$ cat config.mk
export PLATFORM = ihp-sg13g2
export DESIGN_NAME = stfq_rank_computer_flat
export DESIGN_NICKNAME = d
export VERILOG_FILES = /design/src/rtl/stfq_rank_computer_if.sv /design/src/rtl/stfq_rank_computer.sv /design/src/flat_wrapper.sv
export SDC_FILE = /design/constraint.sdc
export NUM_CORES = 2
export LEC_CHECK = 0
export BUFFER_PORTS_ARGS = -buffer_cell sg13g2_buf_2
export CORE_AREA = 30 30 550 942
export DETAILED_ROUTE_END_ITERATION = 16
export DIE_AREA = 0 0 580 972
export GPL_TIMING_DRIVEN = 1
export PLACE_DENSITY = 0.51
export SLEW_MARGIN = 20
export SYNTH_ARGS = -nofsm -noshare
export SYNTH_HDL_FRONTEND = slang
export SYNTH_SLANG_ARGS = --single-unit
$ cat constraint.sdc
create_clock -name clk -period 9.8 [get_ports clk]
set_clock_uncertainty 0.05 [all_clocks]
set_input_delay 1.96 -clock clk [delete_from_list [all_inputs] [get_ports clk]]
set_output_delay 1.96 -clock clk [all_outputs]
set_load 0.005 [all_outputs]
$ cat src/rtl/stfq_rank_computer_if.sv
// Arrival, push, dequeue-feedback and config signals of the STFQ rank computer.
// The master side feeds arrivals and scheduler status; the slave side is the rank computer.
interface stfq_rank_computer_if #(
   parameter int FLOWS = 10,
   parameter int LEN_W = 16,
   parameter int WGT_W = 16
);
   logic             in_valid_1;
   logic             in_valid_2;
   logic             in_ready_1;
   logic             in_ready_2;
   logic [31:0]      in_value_1;
   logic [31:0]      in_value_2;
   logic [FLOWS-1:0] in_flow_1;
   logic [FLOWS-1:0] in_flow_2;
   logic [LEN_W-1:0] in_len_1;
   logic [LEN_W-1:0] in_len_2;
   logic             push_1;
   logic             push_2;
   logic [31:0]      push_rank_1;
   logic [31:0]      push_rank_2;
   logic [31:0]      push_value_1;
   logic [31:0]      push_value_2;
   logic [FLOWS-1:0] push_flow_1;
   logic [FLOWS-1:0] push_flow_2;
   logic             can_push_1;
   logic             can_push_2;
   logic             deq_valid;
   logic [31:0]      deq_rank;
   logic             cfg_we;
   logic [FLOWS-1:0] cfg_flow;
   logic [WGT_W-1:0] cfg_weight;
   logic [15:0]      drop_count;
   logic [31:0]      vtime;

   modport master (
      output in_valid_1, in_valid_2, in_value_1, in_value_2, in_flow_1, in_flow_2,
             in_len_1, in_len_2, can_push_1, can_push_2, deq_valid, deq_rank,
             cfg_we, cfg_flow, cfg_weight,
      input  in_ready_1, in_ready_2, push_1, push_2, push_rank_1, push_rank_2,
             push_value_1, push_value_2, push_flow_1, push_flow_2, drop_count, vtime
   );

   modport slave (
      input  in_valid_1, in_valid_2, in_value_1, in_value_2, in_flow_1, in_flow_2,
             in_len_1, in_len_2, can_push_1, can_push_2, deq_valid, deq_rank,
             cfg_we, cfg_flow, cfg_weight,
      output in_ready_1, in_ready_2, push_1, push_2, push_rank_1, push_rank_2,
             push_value_1, push_value_2, push_flow_1, push_flow_2, drop_count, vtime
   );
endinterface

$ cat src/rtl/stfq_rank_computer.sv
// Start-time fair queueing rank tagger: two arrivals per cycle get start tags from
// per-flow finish times and a virtual time advanced by dequeue feedback.
module stfq_rank_computer #(
   parameter int FLOWS = 10,
   parameter int LEN_W = 16,
   parameter int WGT_W = 16
) (
   input logic                 clk,
   input logic                 rst_n,
   stfq_rank_computer_if.slave bus
);
   localparam int PROD_W = LEN_W + WGT_W;

   logic [31:0]      vt_r;
   logic [31:0]      finish_r [FLOWS];
   logic [WGT_W-1:0] weight_r [FLOWS];
   logic [15:0]      drop_r;

   logic             ready_1_s, ready_2_s, acc_1_s, acc_2_s, ok_1_s, ok_2_s, same_s, cfg_ok_s;
   logic [31:0]      fin_1_s, fin_2_s, prev_2_s, start_1_s, start_2_s, end_1_s, end_2_s;
   logic [WGT_W-1:0] wgt_1_s, wgt_2_s;
   logic [16:0]      drop_sum_s;
   logic [15:0]      drop_next_s;

   function automatic logic is_onehot(input logic [FLOWS-1:0] f);
      return $countones(f) == 32'sd1;
   endfunction

   function automatic logic [31:0] max32(input logic [31:0] a, input logic [31:0] b);
      return (a > b) ? a : b;
   endfunction

   function automatic logic [31:0] sat_add(input logic [31:0] a, input logic [31:0] b);
      logic [32:0] s;
      s = {1'b0, a} + {1'b0, b};
      return s[32] ? 32'hFFFF_FFFF : s[31:0];
   endfunction

   function automatic logic [31:0] scaled_len(input logic [LEN_W-1:0] len, input logic [WGT_W-1:0] w);
      logic [PROD_W-1:0] p;
      p = PROD_W'(len) * PROD_W'(w);
      return 32'(p);
   endfunction

   // Ready, acceptance and start/finish tag computation for both channels
   always_comb begin
      fin_1_s = 32'h0;
      fin_2_s = 32'h0;
      wgt_1_s = {WGT_W{1'b0}};
      wgt_2_s = {WGT_W{1'b0}};
      for (int f = 0; f < FLOWS; f++) begin
         fin_1_s = fin_1_s | (finish_r[f] & {32{bus.in_flow_1[f]}});
         fin_2_s = fin_2_s | (finish_r[f] & {32{bus.in_flow_2[f]}});
         wgt_1_s = wgt_1_s | (weight_r[f] & {WGT_W{bus.in_flow_1[f]}});
         wgt_2_s = wgt_2_s | (weight_r[f] & {WGT_W{bus.in_flow_2[f]}});
      end
      // channel 2 may only go when channel 1 is not stalled, keeping arrival order
      ready_1_s = rst_n & bus.can_push_1;
      ready_2_s = rst_n & (bus.in_valid_1 ? (bus.can_push_1 & bus.can_push_2) : bus.can_push_1);
      acc_1_s   = bus.in_valid_1 & ready_1_s;
      acc_2_s   = bus.in_valid_2 & ready_2_s;
      ok_1_s    = acc_1_s & is_onehot(bus.in_flow_1);
      ok_2_s    = acc_2_s & is_onehot(bus.in_flow_2);
      same_s    = ok_1_s & (bus.in_flow_2 == bus.in_flow_1);
      start_1_s = max32(vt_r, fin_1_s);
      end_1_s   = sat_add(start_1_s, scaled_len(bus.in_len_1, wgt_1_s));
      prev_2_s  = same_s ? end_1_s : fin_2_s;
      start_2_s = max32(vt_r, prev_2_s);
      end_2_s   = sat_add(start_2_s, scaled_len(bus.in_len_2, wgt_2_s));
      cfg_ok_s  = bus.cfg_we & is_onehot(bus.cfg_flow);
      drop_sum_s = {1'b0, drop_r} + {16'h0, acc_1_s & ~ok_1_s} + {16'h0, acc_2_s & ~ok_2_s};
      drop_next_s = drop_sum_s[16] ? 16'hFFFF : drop_sum_s[15:0];
   end

   assign bus.in_ready_1   = ready_1_s;
   assign bus.in_ready_2   = ready_2_s;
   assign bus.push_1       = ok_1_s;
   assign bus.push_2       = ok_2_s;
   assign bus.push_rank_1  = start_1_s;
   assign bus.push_rank_2  = start_2_s;
   assign bus.push_value_1 = bus.in_value_1;
   assign bus.push_value_2 = bus.in_value_2;
   assign bus.push_flow_1  = bus.in_flow_1;
   assign bus.push_flow_2  = bus.in_flow_2;
   assign bus.drop_count   = drop_r;
   assign bus.vtime        = vt_r;

   // Virtual time, per-flow finish tags, weights and drop counter
   always_ff @(posedge clk or negedge rst_n) begin
      if (!rst_n) begin
         vt_r   <= 32'h0;
         drop_r <= 16'h0;
         for (int f = 0; f < FLOWS; f++) begin
            finish_r[f] <= 32'h0;
            weight_r[f] <= {{(WGT_W-1){1'b0}}, 1'b1};
         end
      end else begin
         if (bus.deq_valid) begin
            vt_r <= max32(vt_r, bus.deq_rank);
         end else begin
            vt_r <= vt_r;
         end
         drop_r <= drop_next_s;
         for (int f = 0; f < FLOWS; f++) begin
            if (ok_2_s && bus.in_flow_2[f]) begin
               finish_r[f] <= end_2_s;
            end else if (ok_1_s && bus.in_flow_1[f]) begin
               finish_r[f] <= end_1_s;
            end else begin
               finish_r[f] <= finish_r[f];
            end
            if (cfg_ok_s && bus.cfg_flow[f]) begin
               weight_r[f] <= bus.cfg_weight;
            end else begin
               weight_r[f] <= weight_r[f];
            end
         end
      end
   end
endmodule

$ cat src/flat_wrapper.sv
// flat-port wrapper written by rule: the top's interface ports become plain ports
module stfq_rank_computer_flat 
#(
   parameter int FLOWS = 10,
   parameter int LEN_W = 16,
   parameter int WGT_W = 16
)
  (clk, rst_n, bus_in_valid_1, bus_in_valid_2, bus_in_value_1, bus_in_value_2, bus_in_flow_1, bus_in_flow_2, bus_in_len_1, bus_in_len_2, bus_can_push_1, bus_can_push_2, bus_deq_valid, bus_deq_rank, bus_cfg_we, bus_cfg_flow, bus_cfg_weight, bus_in_ready_1, bus_in_ready_2, bus_push_1, bus_push_2, bus_push_rank_1, bus_push_rank_2, bus_push_value_1, bus_push_value_2, bus_push_flow_1, bus_push_flow_2, bus_drop_count, bus_vtime);
  stfq_rank_computer_if #(.FLOWS(FLOWS), .LEN_W(LEN_W), .WGT_W(WGT_W)) bus_i ();
  input logic clk;
  input logic rst_n;
  input wire logic [$bits(bus_i.in_valid_1)-1:0] bus_in_valid_1;
  input wire logic [$bits(bus_i.in_valid_2)-1:0] bus_in_valid_2;
  input wire logic [$bits(bus_i.in_value_1)-1:0] bus_in_value_1;
  input wire logic [$bits(bus_i.in_value_2)-1:0] bus_in_value_2;
  input wire logic [$bits(bus_i.in_flow_1)-1:0] bus_in_flow_1;
  input wire logic [$bits(bus_i.in_flow_2)-1:0] bus_in_flow_2;
  input wire logic [$bits(bus_i.in_len_1)-1:0] bus_in_len_1;
  input wire logic [$bits(bus_i.in_len_2)-1:0] bus_in_len_2;
  input wire logic [$bits(bus_i.can_push_1)-1:0] bus_can_push_1;
  input wire logic [$bits(bus_i.can_push_2)-1:0] bus_can_push_2;
  input wire logic [$bits(bus_i.deq_valid)-1:0] bus_deq_valid;
  input wire logic [$bits(bus_i.deq_rank)-1:0] bus_deq_rank;
  input wire logic [$bits(bus_i.cfg_we)-1:0] bus_cfg_we;
  input wire logic [$bits(bus_i.cfg_flow)-1:0] bus_cfg_flow;
  input wire logic [$bits(bus_i.cfg_weight)-1:0] bus_cfg_weight;
  output wire logic [$bits(bus_i.in_ready_1)-1:0] bus_in_ready_1;
  output wire logic [$bits(bus_i.in_ready_2)-1:0] bus_in_ready_2;
  output wire logic [$bits(bus_i.push_1)-1:0] bus_push_1;
  output wire logic [$bits(bus_i.push_2)-1:0] bus_push_2;
  output wire logic [$bits(bus_i.push_rank_1)-1:0] bus_push_rank_1;
  output wire logic [$bits(bus_i.push_rank_2)-1:0] bus_push_rank_2;
  output wire logic [$bits(bus_i.push_value_1)-1:0] bus_push_value_1;
  output wire logic [$bits(bus_i.push_value_2)-1:0] bus_push_value_2;
  output wire logic [$bits(bus_i.push_flow_1)-1:0] bus_push_flow_1;
  output wire logic [$bits(bus_i.push_flow_2)-1:0] bus_push_flow_2;
  output wire logic [$bits(bus_i.drop_count)-1:0] bus_drop_count;
  output wire logic [$bits(bus_i.vtime)-1:0] bus_vtime;
  assign bus_i.in_valid_1 = bus_in_valid_1;
  assign bus_i.in_valid_2 = bus_in_valid_2;
  assign bus_i.in_value_1 = bus_in_value_1;
  assign bus_i.in_value_2 = bus_in_value_2;
  assign bus_i.in_flow_1 = bus_in_flow_1;
  assign bus_i.in_flow_2 = bus_in_flow_2;
  assign bus_i.in_len_1 = bus_in_len_1;
  assign bus_i.in_len_2 = bus_in_len_2;
  assign bus_i.can_push_1 = bus_can_push_1;
  assign bus_i.can_push_2 = bus_can_push_2;
  assign bus_i.deq_valid = bus_deq_valid;
  assign bus_i.deq_rank = bus_deq_rank;
  assign bus_i.cfg_we = bus_cfg_we;
  assign bus_i.cfg_flow = bus_cfg_flow;
  assign bus_i.cfg_weight = bus_cfg_weight;
  assign bus_in_ready_1 = bus_i.in_ready_1;
  assign bus_in_ready_2 = bus_i.in_ready_2;
  assign bus_push_1 = bus_i.push_1;
  assign bus_push_2 = bus_i.push_2;
  assign bus_push_rank_1 = bus_i.push_rank_1;
  assign bus_push_rank_2 = bus_i.push_rank_2;
  assign bus_push_value_1 = bus_i.push_value_1;
  assign bus_push_value_2 = bus_i.push_value_2;
  assign bus_push_flow_1 = bus_i.push_flow_1;
  assign bus_push_flow_2 = bus_i.push_flow_2;
  assign bus_drop_count = bus_i.drop_count;
  assign bus_vtime = bus_i.vtime;
  stfq_rank_computer #(.FLOWS(FLOWS), .LEN_W(LEN_W), .WGT_W(WGT_W)) u_core (.clk(clk), .rst_n(rst_n), .bus(bus_i));
endmodule
Yosys cells after proc, flatten, opt, wreduce, memory -nomap -nowiden
Index checks and enable logic that the tools add are counted.
Word-level totals
  register bits after elaboration: 528
  output and inout bits: 200
  word-level logic and storage cells: 220
Cells by class
  $add $sub $neg: 31
  $mul: 2
  magnitude comparators: 3
  equal/unequal tests: 4
  muxes and demuxes: 27
  bitwise gates (word level): 90
  reduce and logical (&&, ||, !) cells: 41
Operators by type and width (count)
  $mux 32: 25
  $and 32x32->32: 20
  $or 32x32->32: 18
  $add 32x32->32: 12
  $and 16x16->16: 20
  $or 16x16->16: 18
  $eq 32x2->1 const B: 3
  $gt 32x32->1: 3
  $add 32x32->33: 2
  $mul 16x16->32: 2
  $add 1x1->2: 15
  $logic_and 1x1->1: 30
  $reduce_bool 2->1: 10
  $add 16x1->17: 1
  $add 17x1->17: 1
  $mux 16: 1
  $and 1x1->1: 11
  $eq 10x10->1: 1
  $not 1->1: 3
  $reduce_and 2->1: 1
  $mux 1: 1

Logic depth before layout (Yosys ltp)
  depth after elaboration: 20
  mapped depth: 86
  depth with buffers taken out: 57

Worst setup path after synthesis
OpenSTA, ideal clock, no wires.
  kind: input -> register
  from: input port bus_in_flow_1[7]
  to: register u_core.finish_r[127] in the netlist's numbering
  setup time: 122 ps
  arrival: 10198 ps
  data required time: 9628 ps
  slack: -570 ps
  stages: 74
  path buffers: 21
  cell sequence: buf_8 buf_16 a22oi_1 and3_2 buf_8 a21oi_1 nor4_1 nand4_1 buf_2 nor4_2 buf_8 nand3_1 buf_4 a21oi_2 buf_4 mux2_1 or2_1 buf_1 (+38 left out) o21ai_1 and2_2 a21o_2 buf_8 a21oi_2 buf_4 o21ai_1 nand2_2 a22oi_1 nor2b_2 o21ai_1 a22oi_1 o21ai_1 buf_4 or2_1 mux2_1 buf_8 mux2_1
Between the ends
  longest elaborated chain between the ends: 14
  elaborated cells on any way between the ends: 30
RTL lines
  from (decl): RTL line flat_wrapper.sv:16  | input wire logic [$bits(bus_i.in_flow_1)-1:0] bus_in_flow_1;
  branches (longest 8 deep; another with $add 32x32->32)
  $mux 32 (*): RTL line stfq_rank_computer.sv:67  | prev_2_s = same_s ? end_1_s : fin_2_s;
  $gt 32x32->1: RTL line stfq_rank_computer.sv:30  | return (a > b) ? a : b;
  $mux 32 (*): RTL line stfq_rank_computer.sv:30
  named net bus_push_rank_2[3]: RTL line flat_wrapper.sv:32  | output wire logic [$bits(bus_i.push_rank_2)-1:0] bus_push_rank_2;
  $add 32x32->33 (*): RTL line stfq_rank_computer.sv:35  | s = {1'b0, a} + {1'b0, b};
  $mux 32 (*): RTL line stfq_rank_computer.sv:36  | return s[32] ? 32'hFFFF_FFFF : s[31:0];
  $mux 32 (*): RTL line stfq_rank_computer.sv:105  | if (ok_2_s && bus.in_flow_2[f]) begin
  to (signal, indexed assignment): RTL line stfq_rank_computer.sv:106  | finish_r[f] <= end_2_s;
  to (signal, indexed assignment): RTL line stfq_rank_computer.sv:108  | finish_r[f] <= end_1_s;
  to (signal, indexed assignment): RTL line stfq_rank_computer.sv:110  | finish_r[f] <= finish_r[f];
  to (decl): RTL line stfq_rank_computer.sv:15  | logic [31:0] finish_r [FLOWS];
Mark *: on every way through the listed nets, which the timed path passes. The select of a mux whose other input is x is not followed.
A chain may end at the register's enable or synchronous reset.

Worst setup path in the final report
  from: input port bus_in_flow_1[3]
  to: register u_core.finish_r[255] in the netlist's numbering
Between the ends
  longest elaborated chain between the ends: 18
  elaborated cells on any way between the ends: 38
RTL lines
  branches (longest 18 deep; another with $add 32x32->33)
Several ways; the timed one is not identified. The select of a mux whose other input is x is not followed.

==> results.cfg <==
[drt]
post_drt_wl_per_cell_um = 39.0
viasPerCell = 6.83
drt_first_pass_iters = 5
ant_nets = 0
drc_errors = 0
totalWireLength_um = 444000
dr.first_iter.drc_count = 7375
vias = 77766

[hold_path]
hp-class = register to register
min_path_cells = 2
min_to = u_core.weight_r[80]
min_from = u_core.weight_r[80]

[logic_synthesis]
synth_compound_area_frac = 0.192
netlist.area_leader.share = 0.220
syn_area_sq_mm = 0.118
synth_most_common_cell = nand2_1
yosysWarnings = 1
synth_ff_type = dfrbpq_1
syn_avg_cell_area_sq_um = 13.0
yosysSeqAreaShare = 0.220
synth_common_cells = 1116 x nand2_1, 889 x buf_1, 886 x o21ai_1
netlist_top_cells_area = dfrbpq_1 22%, mux2_1 12%, xnor2_1 9.2%
yosysUniqueCellTypes = 46
synth_comb_area_leader = simple AND/OR/NAND/NOR gates
netlist_instances = 9061
syn_nets = 9243
synth_seq_cells = 528
synth_area_leader_cell = dfrbpq_1
synthMuxAreaShare = 0.119
synth_xor_area_frac = 0.124
yosys.area_share.simple = 0.217

[global_route]
grt-ovfl-total = 0
grt_pass1_wl_um = 612000
metal2_usage = 0.256
first_global_vias = 70473
grt_max_degree = 9
grt_use_metal3 = 0.120
grt_antenna_before_repair = 8
grtUsagemetal4 = 0.0304
grt-busiest-layer = Metal2
grt_use_total = 0.0978

[floorplanning]
pin_count = 382
design.core.area_sq_mm = 0.473
start_util = 0.249
rows = 241
tapCellCount = 0
die_height_um = 972
die-area_sq_mm = 0.564
dieWidth_um = 580

[clocking]
clockBufferDepth = 4
cts_tree = built
clk_latency_ns = 0.39
clock-sinks = 528
numCtsBuffers = 91
root_buffer = buf_16
htree_levels = 4
clk_pin_slew_ns = 0.03

[setup_path]
end_kind = register
rr_startpoint = u_core.finish_r[127]
worstSetupPathType = input pin to register
slowest_stage = nand4_1
reg2reg_depth = 76
r2r_end = u_core.finish_r[255]
r2r_slack_ns = -0.78
critPathArrivalTime_ns = 12.40
crit_path_start_kind = input pin
cp_max_fo = 8
slowest_delay_ns = 0.51
required_ns = 10.01

[finish]
fin_cells = 11385
utilization = 0.299
fin_nets = 11566
area_growth_pct = 20.0
drive_gt1_frac = 0.109
fill_cells = 32377
seq_area_sq_mm = 0.0259
multi_input_area_sq_mm = 0.0773

[outcome]
status = complete, but fails checks
failed_checks = negative setup slack

[timing]
final.min_clock_period_ns = 12.19
setup_viol = 351
drv_slew = 0
period_share = 1.24
finalWorstSetupSlack_ns = -2.39
rsz0062_at_grt = yes
max_freq_mhz = 82.0
drv_fanout = 0
worst_slew_pin_slew_ns = 0.662
hold_viol_final = 0
timing.hold.ws_ns = 0.236
slew_headroom = 0.736

[placed_design]
port_buffers = 253
place_ws_ns = -3.05
dp_cells = 11121
post-dp-hpwl_um = 380000
place.gp.congestion = 0.592

[job]
drv_cap = 0
[placed cells by master (no fill, tap or decap), types with 15 or more instances in the layout]
cell type  count
a21o_1       197
a21oi_1      375
a21oi_2       36
a221oi_1     127
a22oi_1      584
and2_1       194
and3_1        76
and4_1        34
buf_1       2588
buf_16       124
buf_2        580
buf_4        171
buf_8        203
dfrbpq_1     528
inv_1        211
mux2_1       764
nand2_1     1110
nand2b_1     164
nand2b_2      24
nand3_1      215
nand3b_1      19
nand4_1      130
nor2_1       480
nor2_2        15
nor2b_1      102
nor3_1       123
nor4_1        27
nor4_2        26
o21ai_1      886
or2_1        143
or3_1         47
or4_1         15
xnor2_1      743
xor2_1       263
[critical path, delay by kind of cell]
kind,cells,cell delay [ns]
XOR/XNOR,7,1.07
AO/OA/AOI/OAI,27,3.31
AND/OR/NAND/NOR,15,2.40
buffers and inverters,25,2.88
multiplexers,4,0.73
[registers in the layout, summed over array words and instances (netlist names)]
register and count:
u_core.finish_r 320, u_core.bus.vtime 32, u_core.weight_r 160, u_core.bus.drop_count 16
[final cells by class]
type	instances	area share
Inverter	215	0.00836
Sequential cell	528	0.183
Clock buffer	93	0.0299
Multi-Input combinational cell	6975	0.547
Antenna cell	1	0.0000385
Timing Repair Buffer	3573	0.232
[per-layer routing]
| layer | wire length, um | up-vias |
|---|---|---|
| Metal1 | - | 35908 |
| Metal2 | 222000 | 36628 |
| Metal3 | 154000 | 5160 |
| Metal4 | 67200 | 70 |
| Metal5 | 402 | - |
[worst max path at each step]
| stage | from | endpoint | cells past startpoint |
|---|---|---|---|
| after floorplan | bus_in_flow_1[9] | u_core.finish_r[127] | 77 |
| after global placement | bus_in_flow_1[1] | u_core.finish_r[255] | 74 |
| after detailed placement | bus_in_flow_1[2] | u_core.finish_r[223] | 75 |
| after CTS | bus_in_flow_1[6] | u_core.finish_r[184] | 75 |
| after global routing | bus_in_flow_1[8] | u_core.finish_r[256] | 79 |
| final | bus_in_flow_1[3] | u_core.finish_r[255] | 78 |
[cell families (layout without fill, tap and decap cells)]
family,after synthesis,after routing
other cells,0,1
mux,772,772
buf+inv,1558,3881
flops,528,528
compound gates,2208,2208
xor+xnor,1006,1006
simple gates,2989,2989
[through the flow]
| step | instance area [sq um] | TNS (ns) |
|---|---|---|
| final | 141000 | -761.35 |
| after global routing | 141000 | -903.99 |
| after CTS | 140000 | -639.92 |
| after detailed placement | 134000 | -971.99 |
| after global placement | 134000 | -1016.67 |
| after floorplan | 118000 | -96.47 |
[what timing repair did]
| action | CTS | global route |
|---|---|---|
| setup buffers | 134 | 57 |
| gates resized for setup | 97 | 117 |
| pin swaps | 88 | 89 |
| setup endpoints to repair | 351 | 352 |
| hold buffers | 0 | 0 |
Power is not shown: default switching activity piles up to over one toggle a cycle in this logic, so the estimate is an artifact.
